<file path="config.mk">
export PLATFORM = asap7
export DESIGN_NAME = i2c_target_flat
export DESIGN_NICKNAME = d
export VERILOG_FILES = /design/src/rtl/i2c_target_if.sv /design/src/rtl/i2c_target.sv /design/src/flat_wrapper.sv
export SDC_FILE = /design/constraint.sdc
export NUM_CORES = 1
export LEC_CHECK = 0
export ABC_AREA = 1
export ABC_CLOCK_PERIOD_IN_PS = 1090
export BUFFER_PORTS_ARGS = -buffer_cell BUFx4_ASAP7_75t_R
export CORE_MARGIN = 1
export CORE_UTILIZATION = 60
export CORNER = WC
export CTS_CLUSTER_SIZE = 20
export DETAILED_ROUTE_END_ITERATION = 8
export HOLD_SLACK_MARGIN = 3.0
export PLACE_DENSITY = 0.79
export SLEW_MARGIN = 20
export SYNTH_ARGS = -nofsm -noshare
export SYNTH_HDL_FRONTEND = slang
export SYNTH_SLANG_ARGS = --single-unit
</file>
<file path="constraint.sdc">
# times in ps, capacitances in fF
create_clock -name clk -period 1090 [get_ports clk]
set_clock_uncertainty 5 [all_clocks]
set_input_delay 54.5 -clock clk [delete_from_list [all_inputs] [get_ports clk]]
set_output_delay 54.5 -clock clk [all_outputs]
set_load 5 [all_outputs]
</file>
<file path="src/rtl/i2c_target_if.sv">
// Bus-side bundle for i2c_target: SCL/SDA line levels, open-drain SDA drive,
// the write-commit strobe group and the busy flag.
interface i2c_target_if #(
  parameter int unsigned DEPTH = 16
);
  localparam int unsigned AW = (DEPTH > 1) ? $clog2(DEPTH) : 1;

  logic          scl_i;
  logic          sda_i;
  logic          sda_o;
  logic          wr_stb;
  logic [AW-1:0] wr_addr;
  logic [7:0]    wr_data;
  logic          busy;

  modport slave (
    input  scl_i, sda_i,
    output sda_o, wr_stb, wr_addr, wr_data, busy
  );

  modport master (
    output scl_i, sda_i,
    input  sda_o, wr_stb, wr_addr, wr_data, busy
  );
endinterface

</file>
<file path="src/rtl/i2c_target.sv">
// Byte-addressed I2C target with a small register memory (pointer byte, then data).
// Optional macro I2C_TARGET_WRAP_EN: pointer wraps instead of saturating with NACK/0xFF.
module i2c_target #(
  parameter logic [6:0]  ADDR  = 7'h50,
  parameter int unsigned DEPTH = 16
) (
  input logic         clk,
  input logic         rst,
  i2c_target_if.slave bus
);
  localparam int unsigned AW = (DEPTH > 1) ? $clog2(DEPTH) : 1;

  typedef enum logic [3:0] {
    StIdle, StAddr, StAddrAck, StPtr, StWdata, StDataAck, StRdata, StRdAck, StIgnore
  } state_e;

  state_e        state_q;
  logic [2:0]    scl_sr, sda_sr;
  logic [3:0]    cnt_q;
  logic [7:0]    sr_q, tx_q;
  logic [AW-1:0] ptr_q;
  logic          rw_q, nack_q;
  logic [7:0]    mem [DEPTH];
  logic          sda_q, wr_stb_q, busy_q;
  logic [AW-1:0] wr_addr_q;
  logic [7:0]    wr_data_q;
`ifndef I2C_TARGET_WRAP_EN
  logic          end_q;
`endif

  // [0],[1] synchronise; [2] is the history bit for edge detection
  always_ff @(posedge clk) begin
    if (rst) begin
      scl_sr <= 3'b111;
      sda_sr <= 3'b111;
    end else begin
      scl_sr <= {scl_sr[1:0], bus.scl_i};
      sda_sr <= {sda_sr[1:0], bus.sda_i};
    end
  end

  logic scl_s, scl_h, sda_s, sda_h;
  logic scl_rise, scl_fall, start_det, stop_det, ptr_last;
  logic [7:0] rx_byte, rd_byte;

  assign scl_s     = scl_sr[1];
  assign scl_h     = scl_sr[2];
  assign sda_s     = sda_sr[1];
  assign sda_h     = sda_sr[2];
  assign scl_rise  = scl_s & ~scl_h;
  assign scl_fall  = ~scl_s & scl_h;
  assign start_det = scl_s & scl_h & sda_h & ~sda_s;
  assign stop_det  = scl_s & scl_h & ~sda_h & sda_s;
  assign rx_byte   = {sr_q[6:0], sda_s};
  assign ptr_last  = (ptr_q == AW'(DEPTH - 1));
`ifdef I2C_TARGET_WRAP_EN
  assign rd_byte   = mem[ptr_q];
`else
  assign rd_byte   = end_q ? 8'hFF : mem[ptr_q];
`endif

  always_ff @(posedge clk) begin
    if (rst) begin
      state_q   <= StIdle;
      cnt_q     <= 4'd0;
      sr_q      <= 8'h00;
      tx_q      <= 8'hFF;
      ptr_q     <= '0;
      rw_q      <= 1'b0;
      nack_q    <= 1'b0;
      sda_q     <= 1'b1;
      wr_stb_q  <= 1'b0;
      wr_addr_q <= '0;
      wr_data_q <= 8'h00;
      busy_q    <= 1'b0;
`ifndef I2C_TARGET_WRAP_EN
      end_q     <= 1'b0;
`endif
      for (int i = 0; i < DEPTH; i++) mem[i] <= 8'h00;
    end else begin
      wr_stb_q <= 1'b0;
      if (start_det) begin
        state_q <= StAddr;
        cnt_q   <= 4'd0;
        busy_q  <= 1'b1;
        sda_q   <= 1'b1;
      end else if (stop_det) begin
        state_q <= StIdle;
        busy_q  <= 1'b0;
        sda_q   <= 1'b1;
      end else begin
        unique case (state_q)
          StIdle, StIgnore: ;
          StAddr: begin
            if (scl_rise && cnt_q < 4'd8) begin
              sr_q  <= rx_byte;
              cnt_q <= cnt_q + 4'd1;
            end else if (scl_fall && cnt_q == 4'd8) begin
              if (sr_q[7:1] == ADDR) begin
                sda_q   <= 1'b0;
                rw_q    <= sr_q[0];
                state_q <= StAddrAck;
              end else begin
                state_q <= StIgnore;
              end
            end
          end
          StAddrAck: begin
            if (scl_fall) begin
              cnt_q <= 4'd0;
              if (rw_q) begin
                sda_q   <= rd_byte[7];
                tx_q    <= {rd_byte[6:0], 1'b1};
                state_q <= StRdata;
              end else begin
                sda_q   <= 1'b1;
                state_q <= StPtr;
              end
            end
          end
          StPtr, StWdata: begin
            if (scl_rise && cnt_q < 4'd8) begin
              sr_q  <= rx_byte;
              cnt_q <= cnt_q + 4'd1;
              // Commit as soon as the 8th bit is in; the ACK slot only reports it
              if (cnt_q == 4'd7 && state_q == StWdata) begin
`ifdef I2C_TARGET_WRAP_EN
                nack_q       <= 1'b0;
                mem[ptr_q]   <= rx_byte;
                wr_stb_q     <= 1'b1;
                wr_addr_q    <= ptr_q;
                wr_data_q    <= rx_byte;
                ptr_q        <= ptr_q + 1'b1;
`else
                nack_q <= end_q;
                if (!end_q) begin
                  mem[ptr_q] <= rx_byte;
                  wr_stb_q   <= 1'b1;
                  wr_addr_q  <= ptr_q;
                  wr_data_q  <= rx_byte;
                  if (ptr_last) end_q <= 1'b1;
                  else          ptr_q <= ptr_q + 1'b1;
                end
`endif
              end
            end else if (scl_fall && cnt_q == 4'd8) begin
              if (state_q == StPtr) begin
                ptr_q <= sr_q[AW-1:0];
                sda_q <= 1'b0;
`ifndef I2C_TARGET_WRAP_EN
                end_q <= 1'b0;
`endif
              end else begin
                sda_q <= nack_q;
              end
              state_q <= StDataAck;
            end
          end
          StDataAck: begin
            if (scl_fall) begin
              sda_q   <= 1'b1;
              cnt_q   <= 4'd0;
              state_q <= StWdata;
            end
          end
          StRdata: begin
            if (scl_fall) begin
              cnt_q <= cnt_q + 4'd1;
              if (cnt_q == 4'd7) begin
                sda_q   <= 1'b1;
                state_q <= StRdAck;
`ifdef I2C_TARGET_WRAP_EN
                ptr_q <= ptr_q + 1'b1;
`else
                if (!end_q) begin
                  if (ptr_last) end_q <= 1'b1;
                  else          ptr_q <= ptr_q + 1'b1;
                end
`endif
              end else begin
                sda_q <= tx_q[7];
                tx_q  <= {tx_q[6:0], 1'b1};
              end
            end
          end
          StRdAck: begin
            if (scl_rise) begin
              nack_q <= sda_s;
            end else if (scl_fall) begin
              if (!nack_q) begin
                cnt_q   <= 4'd0;
                sda_q   <= rd_byte[7];
                tx_q    <= {rd_byte[6:0], 1'b1};
                state_q <= StRdata;
              end else begin
                state_q <= StIgnore;
              end
            end
          end
          default: state_q <= StIdle;
        endcase
      end
    end
  end

  assign bus.sda_o   = sda_q;
  assign bus.wr_stb  = wr_stb_q;
  assign bus.wr_addr = wr_addr_q;
  assign bus.wr_data = wr_data_q;
  assign bus.busy    = busy_q;
endmodule
</file>
<file path="src/flat_wrapper.sv">
// flat-port wrapper written by rule: the top's interface ports become plain ports
module i2c_target_flat 
#(
  parameter logic [6:0]  ADDR  = 7'h50,
  parameter int unsigned DEPTH = 16
)
  (clk, rst, bus_scl_i, bus_sda_i, bus_sda_o, bus_wr_stb, bus_wr_addr, bus_wr_data, bus_busy);
  i2c_target_if #(.DEPTH(DEPTH)) bus_i ();
  input logic clk;
  input logic rst;
  input wire logic [$bits(bus_i.scl_i)-1:0] bus_scl_i;
  input wire logic [$bits(bus_i.sda_i)-1:0] bus_sda_i;
  output wire logic [$bits(bus_i.sda_o)-1:0] bus_sda_o;
  output wire logic [$bits(bus_i.wr_stb)-1:0] bus_wr_stb;
  output wire logic [$bits(bus_i.wr_addr)-1:0] bus_wr_addr;
  output wire logic [$bits(bus_i.wr_data)-1:0] bus_wr_data;
  output wire logic [$bits(bus_i.busy)-1:0] bus_busy;
  assign bus_i.scl_i = bus_scl_i;
  assign bus_i.sda_i = bus_sda_i;
  assign bus_sda_o = bus_i.sda_o;
  assign bus_wr_stb = bus_i.wr_stb;
  assign bus_wr_addr = bus_i.wr_addr;
  assign bus_wr_data = bus_i.wr_data;
  assign bus_busy = bus_i.busy;
  i2c_target #(.ADDR(ADDR), .DEPTH(DEPTH)) u_core (.clk(clk), .rst(rst), .bus(bus_i));
endmodule
</file>
==> results.md, run 1 <==
- Final hold violations: 0
- Crit path max-delay family: buffers and inverters
- Routability Congestion: 0.5735
- Cell-by-cell trace of the critical path: INVx2 -> BUFx2 -> NAND2x1 -> AO21x1 -> AOI21x1 -> OAI21x1 -> AOI21x1 -> OAI21x1 -> NAND2x1
- Req. time, crit path: 1189 ps
- Yosys top cell area share: 0.3750
- Setup_tns: 0 ps
- M3 Wirelength: 1.388 mm
- CP Launch Type: flip-flop
- Diodes inserted: 0
- Worst-path clk slew: 29 ps
- Post-synth ARST share: 0
- Slew HR: 0.2471
- Synth top area cells: DFFHQNx1 38%, OAI21x1 12%, NAND2x1 10%
- CORE AREA: 231.9 um2
- Post-CTS resize count: 0
- Final WL: 2.832 mm
- Yosys cell types: 34
- M2 WL: 1.155 mm
- Most frequent cells in the layout: 178 x DFFHQNx1, 173 x INVx1, 166 x NAND2x1
- WHS: 5.409 ps
- Kind of critical path: flip-flop to flip-flop
- Slowest stage delay, CP: 173 ps
- Post-CTS setup buffers: 0
- Max clock buf depth: 2
- Final worst path period share: 0.5661
- Syn Area/Cell: 0.1225 um2
- Post-synthesis sequential area ratio: 0.3750
- Net count after synthesis: 1166
- Final setup fails: 0
- F_max: 1621 MHz
- Max_cap viols: 0
- Unrepaired setup endpoints after global routing: no
- P_leak: 2017 nW
- Largest net degree at the start of global routing: 42
- Crit path DAT: 716 ps
- CP Depth: 9
- Status: finished, final reports clean
- M4 routed WL: 258 um
- Root Buffer: BUFx4
- Leading area contributor after synthesis: DFFHQNx1
- Via count: 9572
- Chip height: 17.40 um
- Num ports: 19
- Synthesis-to-layout area growth: 7.131%
- Fin. max-slew vios: 0
- Synthesized area: 142.3 um2
- Reg2Reg Depth: 9
- Via count of the first global-routing pass: 8572
- Share of cells above drive strength 1: 0.1797
- Slew of the pin with the lowest slew margin: 240.9 ps
- Post-route ant nets: 0
- Worst path buffer plus inverter count: 2
- Most used DFF post-synth: DFFHQNx1
- CP endpoint: u_core.bus.sda_o
- IO Port Bufs: 18
- Reg2reg end: u_core.bus.sda_o
- Detailed Route Iter0 Violations: 173
- Gr ovfl total: 0
- Leading cell type in the layout, fill and taps excluded: DFFHQNx1
- Drt pass-1 iters: 4
- CTS tree: built
- CTS buffer count: 17
- Detailed-route wire length per cell: 2.202 um
- # rows: 56
- Flop-to-flop setup slack: 473 ps
- Final min period: 617.0 ps
- Die width: 17.40 um
- FF+latch count, synth: 183
- Crit Path Max Fanout: 41
- Post-DP HPWL: 1.941 mm
- Synth warnings: 1
- Worst setup EP type: flip-flop
- Final net count: 1165
- Initial core utilization: 0.6137
- First-pass GRT wire length: 4.464 mm
- Die Area: 302.8 um2
- H-tree levels: 4
- Clk Latency, worst-skew pair: 132 ps
- Residual DRC: 0
- Tightest Hold Check Type: input port to flip-flop
- Num Clock Sinks: 183
- Cell count after synthesis: 1162
- Crit-path slowest cell: DFFHQNx3
- Worst vdd ir: 1456 uV
- PwrDens: 2745 mW/mm2
- GRT Util Overall: 0.1154
- Via/cell ratio: 7.443
-- kinds of logic after synthesis --
| family | after synthesis | synth area share |
|---|---|---|
| flops | 183 | 0.3750 |
| buf+inv | 241 | 0.09016 |
| compound gates | 411 | 0.3102 |
| simple gates | 327 | 0.2246 |
-- cell usage after synthesis, types with 2 or more instances --
| cell | number |
|---|---|
| NAND2x2 | 9 |
| OA211x2 | 2 |
| AND2x2 | 31 |
| AND2x4 | 3 |
| BUFx6f | 3 |
| AOI211x1 | 5 |
| BUFx2 | 49 |
| AOI21x1 | 38 |
| AND3x2 | 2 |
| OA21x2 | 62 |
| DFFHQNx1 | 183 |
| OR2x2 | 4 |
| OAI22x1 | 21 |
| INVx1 | 176 |
| INVx4 | 2 |
| AND4x1 | 2 |
| INVx2 | 6 |
| INVx3 | 2 |
| NAND3x2 | 6 |
| AND3x1 | 33 |
| OAI21x1 | 151 |
| NAND3x1 | 10 |
| AO21x1 | 131 |
| NAND2x1 | 166 |
| NOR2x2 | 6 |
| NOR2x1 | 51 |
-- registers in the layout, indices dropped and copies added (netlist names), 3 cells and up, named ones only --
| register | cells |
|---|---|
| u_core.cnt_q | 4 |
| u_core.mem | 128 |
| u_core.scl_sr | 3 |
| u_core.state_q | 4 |
| u_core.sda_sr | 3 |
| u_core.ptr_q | 4 |
| u_core.tx_q | 7 |
| u_core.sr_q | 8 |
| u_core.bus.wr_data | 8 |
| u_core.bus.wr_addr | 4 |
-- worst min-delay path, stage by stage --
cell	delay (ps)
BUFx2	19
BUFx4	62
AOI21x1	24
-- final cells by class --
class | instances | area (um2)
Tap cell | 112 | 3.266
Inverter | 186 | 8.413
Clock inverter | 14 | 4.564
Sequential cell | 183 | 53.45
Multi-Input combinational cell | 738 | 76.11
Clock buffer | 18 | 3.572
Timing Repair Buffer | 35 | 3.076
Fill cell | 1197 | 79.43
-- report_power, final --
part	leakage [nW]	switching (W)	internal [W]
logic	1430	0.0000675	0.0000401
registers	473	0.00000658	0.000163
clock network	113	0.0000745	0.0000644
total	2020	0.000149	0.000268
-- how the worst min path moves through the flow --
| stage | from | end | slack, ps | depth (start not counted) |
|---|---|---|---|---|
| after floorplan | u_core.scl_sr[0] | u_core.scl_sr[1] | 62 | 1 |
| after global placement | u_core.sda_sr[0] | u_core.sda_sr[1] | 62 | 1 |
| after detailed placement | u_core.sda_sr[0] | u_core.sda_sr[1] | 63 | 1 |
| after CTS | rst | u_core.state_q[0] | 4 | 3 |
| after global routing | rst | u_core.state_q[0] | 4 | 3 |
| final | rst | u_core.state_q[0] | 5 | 3 |
-- metrics by stage --
stage	util	total power, W	instances	worst slack [ps]	area, um2
5_1_grt	0.6574	0.0004285	1286	448.1	152.4
4_1_cts	0.6574	0.0004182	1286	486.9	152.4
2_1_floorplan	-	0.0002725	1162	635.2	142.3
6_report	0.6574	0.0004184	1286	473.0	152.4
3_3_place_gp	0.6208	0.0002835	1249	492.4	143.9
3_5_place_dp	0.6208	0.0002842	1249	489.7	143.9
-- layer usage --
layer,track usage,share of wire,vias up
M3,0.2305,0.49,505
M6,0,0,0
M5,0.01524,0.010,0
M1,-,-,3747
M2,0.2909,0.41,5279
M4,0.02404,0.091,41
M7,0,0,-
-- timing repair --
action	4_1_cts	5_1_grt
hold buffers	5	0
hold endpoints to repair	7	0
endpoints found under the setup margin	0	0
(Power assumes the default switching activity.)
==> run 2: changes to the inputs <==
- ABC_CLOCK_PERIOD_IN_PS: 1090 -> 570
- clock period: 1090 -> 570 ps (I/O delays scaled with it)
==> results.md, run 2 (same netlist as run 1, synthesis figures left out) <==
- Max clock buf depth: 2 (unchanged)
- Cell-by-cell trace of the critical path: INVx4 -> NOR2x2 -> NAND2x2 -> INVx4 -> AND4x1 -> BUFx6f -> AO21x1 -> OAI22x1
- Most frequent cells in the layout: 178 x DFFHQNx1, 173 x INVx1, 166 x NAND2x1
- Reg2Reg Depth: 8 (-1)
- Crit path DAT: 629 ps (-87 ps)
- Placed Cells: 1257 (+0.64%)
- Crit-path slowest cell: DFFHQNx1
- Diodes inserted: 0 (unchanged)
- H-tree levels: 4 (unchanged)
- Worst reg2reg startpoint: u_core.state_q[3]
- GR peak layer: M2
- Num ports: 19 (unchanged)
- Detailed Route Iter0 Violations: 151 (-13%)
- Slowest stage delay, CP: 115 ps (-58 ps)
- F_max: 1922 MHz (+19%)
- Chip height: 17.40 um (unchanged)
- Top cell by count, worst path: INVx4
- Design Area, Final: 153.0 um2 (+0.36%)
- Max_cap viols: 0 (unchanged)
- DP Area: 144.8 um2 (+0.57%)
- Post-DP HPWL: 1.922 mm (-0.99%)
- Setup_tns: 0 ps (unchanged)
- CTS buffer count: 17 (unchanged)
- Multi-input logic area: 76.11 um2 (unchanged)
- CTS tree: built
- Residual DRC: 0 (unchanged)
- Hold_sp: bus_scl_i
- Worst setup EP type: flip-flop
- Reg2reg end: u_core.mem[2][1]
- CORE AREA: 231.9 um2 (unchanged)
- Cell Int Power: 0.0005200 W (+94%)
- Via count of the first global-routing pass: 8618 (+0.54%)
- Slew HR: 0.2961 (+0.04898)
- Final Total Pwr: 0.0008043 W (+92%)
- Sw Share: 0.3509 (-0.004168)
- Final min period: 520.2 ps (-96.83 ps)
- Unrepaired setup endpoints after global routing: no
- Routability Congestion: 0.5723 (-0.21%)
- Fill cells: 1186 (-0.92%)
- Req. time, crit path: 679 ps (-510 ps)
- M4 Track Usage GR: 0.03231 (+0.008272)
- Final setup fails: 0 (unchanged)
- P_leak: 2051 nW (+1.6%)
- Via/cell ratio: 7.343 (-1.3%)
- Clk Latency, worst-skew pair: 130 ps (about the same)
- Post-route insts no fill: 1297 (+0.86%)
- Num Clock Sinks: 183 (unchanged)
- Root Buffer: BUFx4
- Worst-path clk slew: 30 ps (about the same)
- First-pass GRT wire length: 4.446 mm (-0.40%)
- Fin util: 0.6598 (+0.002389)
- Detailed-route wire length per cell: 2.157 um (-2.0%)
- GRT Util Overall: 0.1148 (-0.0005979)
- Register bank with the most flops: u_core.mem
- Largest register FFs: 128 (unchanged)
- Synthesis-to-layout area growth: 7.521%
- IO Port Bufs: 18 (unchanged)
- Sequential cell fraction of total power: 0.402 (-0.005)
- Crit Path Max Fanout: 15 (-63%)
- M2 usage: 0.2842 (-0.006657)
- CP Launch Type: flip-flop
- Worst Hold Endpoint: u_core.scl_sr[0]
- Comb power frac: 0.267 (+0.006)
- Final WL: 2.798 mm (-1.2%)
- PwrDens: 5257 mW/mm2 (+92%)
- Largest net degree at the start of global routing: 66 (+57%)
- Fin. max-slew vios: 0 (unchanged)
- Via count: 9524 (-0.50%)
- P_sw: 0.0002822 W (+90%)
- Final net count: 1176 (+0.94%)
- Initial core utilization: 0.6137 (unchanged)
- M2 WL: 1.091 mm (-5.5%)
- Gr ovfl total: 0 (unchanged)
- Post-CTS resize count: 0 (unchanged)
- Final worst path period share: 0.9126 (+0.3465)
- Status: finished, final reports clean
- Drt pass-1 iters: 4 (unchanged)
- Post-route ant nets: 0 (unchanged)
- Share of cells above drive strength 1: 0.1873 (+0.007614)
- GR Util M3: 0.2247 (-0.005750)
- Slew of the pin with the lowest slew margin: 225.3 ps (-15.67 ps)
- Tightest Hold Check Type: input port to flip-flop
- Worst vdd ir: 2313 uV (+59%)
- Final hold violations: 0 (unchanged)
- Die width: 17.40 um (unchanged)
- M4 routed WL: 311 um (+21%)
- Storage element area: 53.45 um2 (unchanged)
- Die Area: 302.8 um2 (unchanged)
- Kind of critical path: flip-flop to flip-flop
- # rows: 56 (unchanged)
- M3 Wirelength: 1.348 mm (-2.9%)
- Hold depth: 5 (+2)
- Leading cell type in the layout, fill and taps excluded: DFFHQNx1
- Flop-to-flop setup slack: 50 ps (-423 ps)
- Clock network fraction of design power: 0.331 (about the same)
## run 2: worst max-delay path by stage
stage / start / end / depth (start not counted)
2_1_floorplan: u_core.state_q[2] / flip-flop / 10
3_3_place_gp: u_core.state_q[3] / u_core.mem[15][4] / 9
3_5_place_dp: u_core.state_q[3] / u_core.mem[13][2] / 9
4_1_cts: u_core.state_q[3] / u_core.mem[2][1] / 8
5_1_grt: u_core.state_q[3] / u_core.mem[14][5] / 9
6_report: u_core.state_q[3] / u_core.mem[2][1] / 8
## run 2: final cells by class
| type | count | area share |
|---|---|---|
| Multi-Input combinational cell | 738 | 0.4974 |
| Sequential cell | 183 | 0.3493 |
| Inverter | 186 | 0.05498 |
| Timing Repair Buffer | 46 | 0.02687 |
| Clock inverter | 14 | 0.02516 |
| Clock buffer | 18 | 0.02487 |
| Tap cell | 112 | 0.02135 |
## run 2: routing by layer
layer | up-vias | share of wire
M5 | 2 | 0.015
M2 | 5188 | 0.39
M4 | 44 | 0.11
M7 | - | 0
M1 | 3769 | -
M3 | 521 | 0.48
M6 | 0 | 0.0011
## run 2: timing repair
action / 4_1_cts / 5_1_grt
endpoints found under the hold margin: 8 / 0
setup buffers: 0 / 0
hold buffers: 8 / 0
## run 2: metrics by stage
stage / setup slack, ps / hold WS (ps)
2_1_floorplan: 115.2 / 39.86
3_3_place_gp: 72.12 / 62.92
3_5_place_dp: 67.63 / 62.99
4_1_cts: 53.56 / 14.65
5_1_grt: 37.60 / 13.70
6_report: 49.81 / 15.61
## run 2: power by group through the flow
stage / sequential (W) / clock (W) / combinational (W)
finish: 0.000323 / 0.000267 / 0.000215
global route: 0.000323 / 0.000276 / 0.000225
CTS: 0.000323 / 0.000267 / 0.000214
detailed placement: 0.000334 / 0 / 0.000212
global placement: 0.000334 / 0 / 0.000211
floorplan: 0.000332 / 0 / 0.000188
## run 2: critical path: cells and delay by family (launching register included)
kind	cells	cell delay, ps
simple gates	3	143
buf+inv	3	102
compound gates	2	134
flops	1	115
==> run 3: changes to the inputs <==
- ABC_CLOCK_PERIOD_IN_PS: 570 -> 560
- PLACE_DENSITY: 0.79 -> not set
- PLACE_DENSITY_LB_ADDON: not set -> 0.08
- clock period: 570 -> 560 ps (I/O delays scaled with it)
==> results.md, run 3 (same netlist as run 1, synthesis figures left out) <==
- Status: finished, final reports clean
- IO Port Bufs: 18 (unchanged)
- Final Total Pwr: 0.0008019 W (-0.29%)
- Root Buffer: BUFx4
- M2 WL: 1.166 mm (+6.9%)
- Via count: 9503 (-0.22%)
- Post-CTS resize count: 0 (unchanged)
- Crit path DAT: 644 ps (+15 ps)
- Slew of the pin with the lowest slew margin: 212.7 ps (-12.58 ps)
- Final WL: 2.900 mm (+3.6%)
- Detailed-route wire length per cell: 2.222 um (+3.0%)
- Gr ovfl total: 0 (unchanged)
- Initial core utilization: 0.6137 (unchanged)
- Crit Path Max Fanout: 9 (-6)
- Chip height: 17.40 um (unchanged)
- M4 routed WL: 279 um (-10%)
- PwrDens: 5251 mW/mm2 (-0.10%)
- Max_cap viols: 0 (unchanged)
- Fill cells: 1270 (+7.1%)
- Largest net degree at the start of global routing: 66 (unchanged)
- Kind of critical path: flip-flop to flip-flop
- Num Clock Sinks: 183 (unchanged)
- Slew HR: 0.3354 (+0.03930)
- Req. time, crit path: 668 ps (-11 ps)
- Fin. max-slew vios: 0 (unchanged)
- Synthesis-to-layout area growth: 7.315%
- Worst vdd ir: 2788 uV (+21%)
- CTS tree: built
- First-pass GRT wire length: 4.554 mm (+2.4%)
- Worst setup EP type: flip-flop
- Tightest Hold Check Type: input port to flip-flop
- Via/cell ratio: 7.282 (-0.83%)
- Register bank with the most flops: u_core.mem
- Setup_tns: 0 ps (unchanged)
- Num ports: 19 (unchanged)
- Via count of the first global-routing pass: 8675 (+0.66%)
- F_max: 1865 MHz (-3.0%)
- Final net count: 1184 (+0.68%)
- Worst-path clk slew: 29 ps (about the same)
- Diodes inserted: 0 (unchanged)
- Unrepaired setup endpoints after global routing: no
- Max clock buf depth: 2 (unchanged)
- Final worst path period share: 0.9577 (+0.04506)
- Leading cell type in the layout, fill and taps excluded: DFFHQNx1
- Final hold violations: 0 (unchanged)
- GRT Util Overall: 0.1193 (+0.004541)
- Routability Congestion: 0.6266 (+9.5%)
- Fin util: 0.6586 (-0.001258)
- Clk Latency, worst-skew pair: 129 ps (about the same)
- Setup ws final: 23.71 ps (-26.11 ps)
- M3 Wirelength: 1.436 mm (+6.5%)
- CORE AREA: 231.9 um2 (unchanged)
- Most frequent cells in the layout: 179 x DFFHQNx1, 173 x INVx1, 166 x NAND2x1
- Die Area: 302.8 um2 (unchanged)
- Post-DP HPWL: 1.993 mm (+3.7%)
- Post-Place Worst Slack: 41.26 ps (-26.37 ps)
- Post-route ant nets: 0 (unchanged)
- Share of cells above drive strength 1: 0.1920 (+0.004611)
- P_leak: 2053 nW (+0.12%)
- CP Launch Type: flip-flop
- Largest register FFs: 128 (unchanged)
- # rows: 56 (unchanged)
- Die width: 17.40 um (unchanged)
- Final setup fails: 0 (unchanged)
- CTS buffer count: 17 (unchanged)
- Final min period: 536.3 ps (+16.11 ps)
- H-tree levels: 4 (unchanged)
- Detailed Route Iter0 Violations: 172 (+14%)
- Drt pass-1 iters: 4 (unchanged)
- Residual DRC: 0 (unchanged)
- Post-CTS setup buffers: 0 (unchanged)
-- run 3: cell types whose count changed in the layout (fill, tap and decap cells not counted), sizes merged --
cell     change
CKINVDC      -2
BUF          +8
INV          +2
-- run 3: power breakdown --
group	switching, W	internal (W)	leakage, nW
Clock	0.000136	0.000117	104
Sequential	0.0000102	0.000318	473
Combinational	0.000138	0.0000802	1480
Total	0.000284	0.000516	2050
-- run 3: worst paths after layout --
check	cells after the start	startpoint	slack, ps	endpoint
worst max-delay path	6	u_core.cnt_q[0]	24	u_core.mem[2][1]
worst min-delay path	5	rst	14	u_core.state_q[0]
worst max register to register	6	u_core.cnt_q[0]	24	u_core.mem[2][1]
worst min register to register	1	u_core.scl_sr[0]	62	u_core.scl_sr[1]
-- run 3: final cells by class --
| type | count | area (um2) | share of cell area |
|---|---|---|---|
| clock buffer | 18 | 3.441 | 0.02253 |
| clock inverter | 14 | 3.339 | 0.02186 |
| timing repair buffer | 54 | 4.709 | 0.03084 |
| multi-input combinational | 738 | 76.11 | 0.4984 |
| tap | 112 | 3.266 | 0.02139 |
| sequential | 183 | 53.44 | 0.3499 |
| inverter | 186 | 8.413 | 0.05509 |
-- run 3: routing by layer --
| metal | GRT usage | part of all wire |
|---|---|---|
| M3 | 0.2402 | 0.50 |
| M6 | 0 | 0 |
| M7 | 0 | 0 |
| M5 | 0.01270 | 0.0062 |
| M4 | 0.02637 | 0.096 |
| M2 | 0.3002 | 0.40 |
-- run 3: worst max-delay path, stage by stage, from the launching register on --
cell and delay (ps):
DFFHQNx1 100, NOR2x1 41, AND3x2 74, AND4x1 84
BUFx2 75, AO21x1 101, OAI22x1 40
-- run 3: repair_timing --
item,CTS,global route
endpoints found under the setup margin,0,0
endpoints found under the hold margin,16,0
hold buffers,10,0
-- run 3: stage by stage --
stage / hold slack [ps] / instances / instance area (um2)
floorplan: 39.36 / 1162 / 142.3
global placement: 62.63 / 1263 / 145.2
detailed placement: 63.07 / 1263 / 145.2
CTS: 11.02 / 1305 / 152.7
global route: 11.74 / 1305 / 152.7
finish: 14.03 / 1305 / 152.7
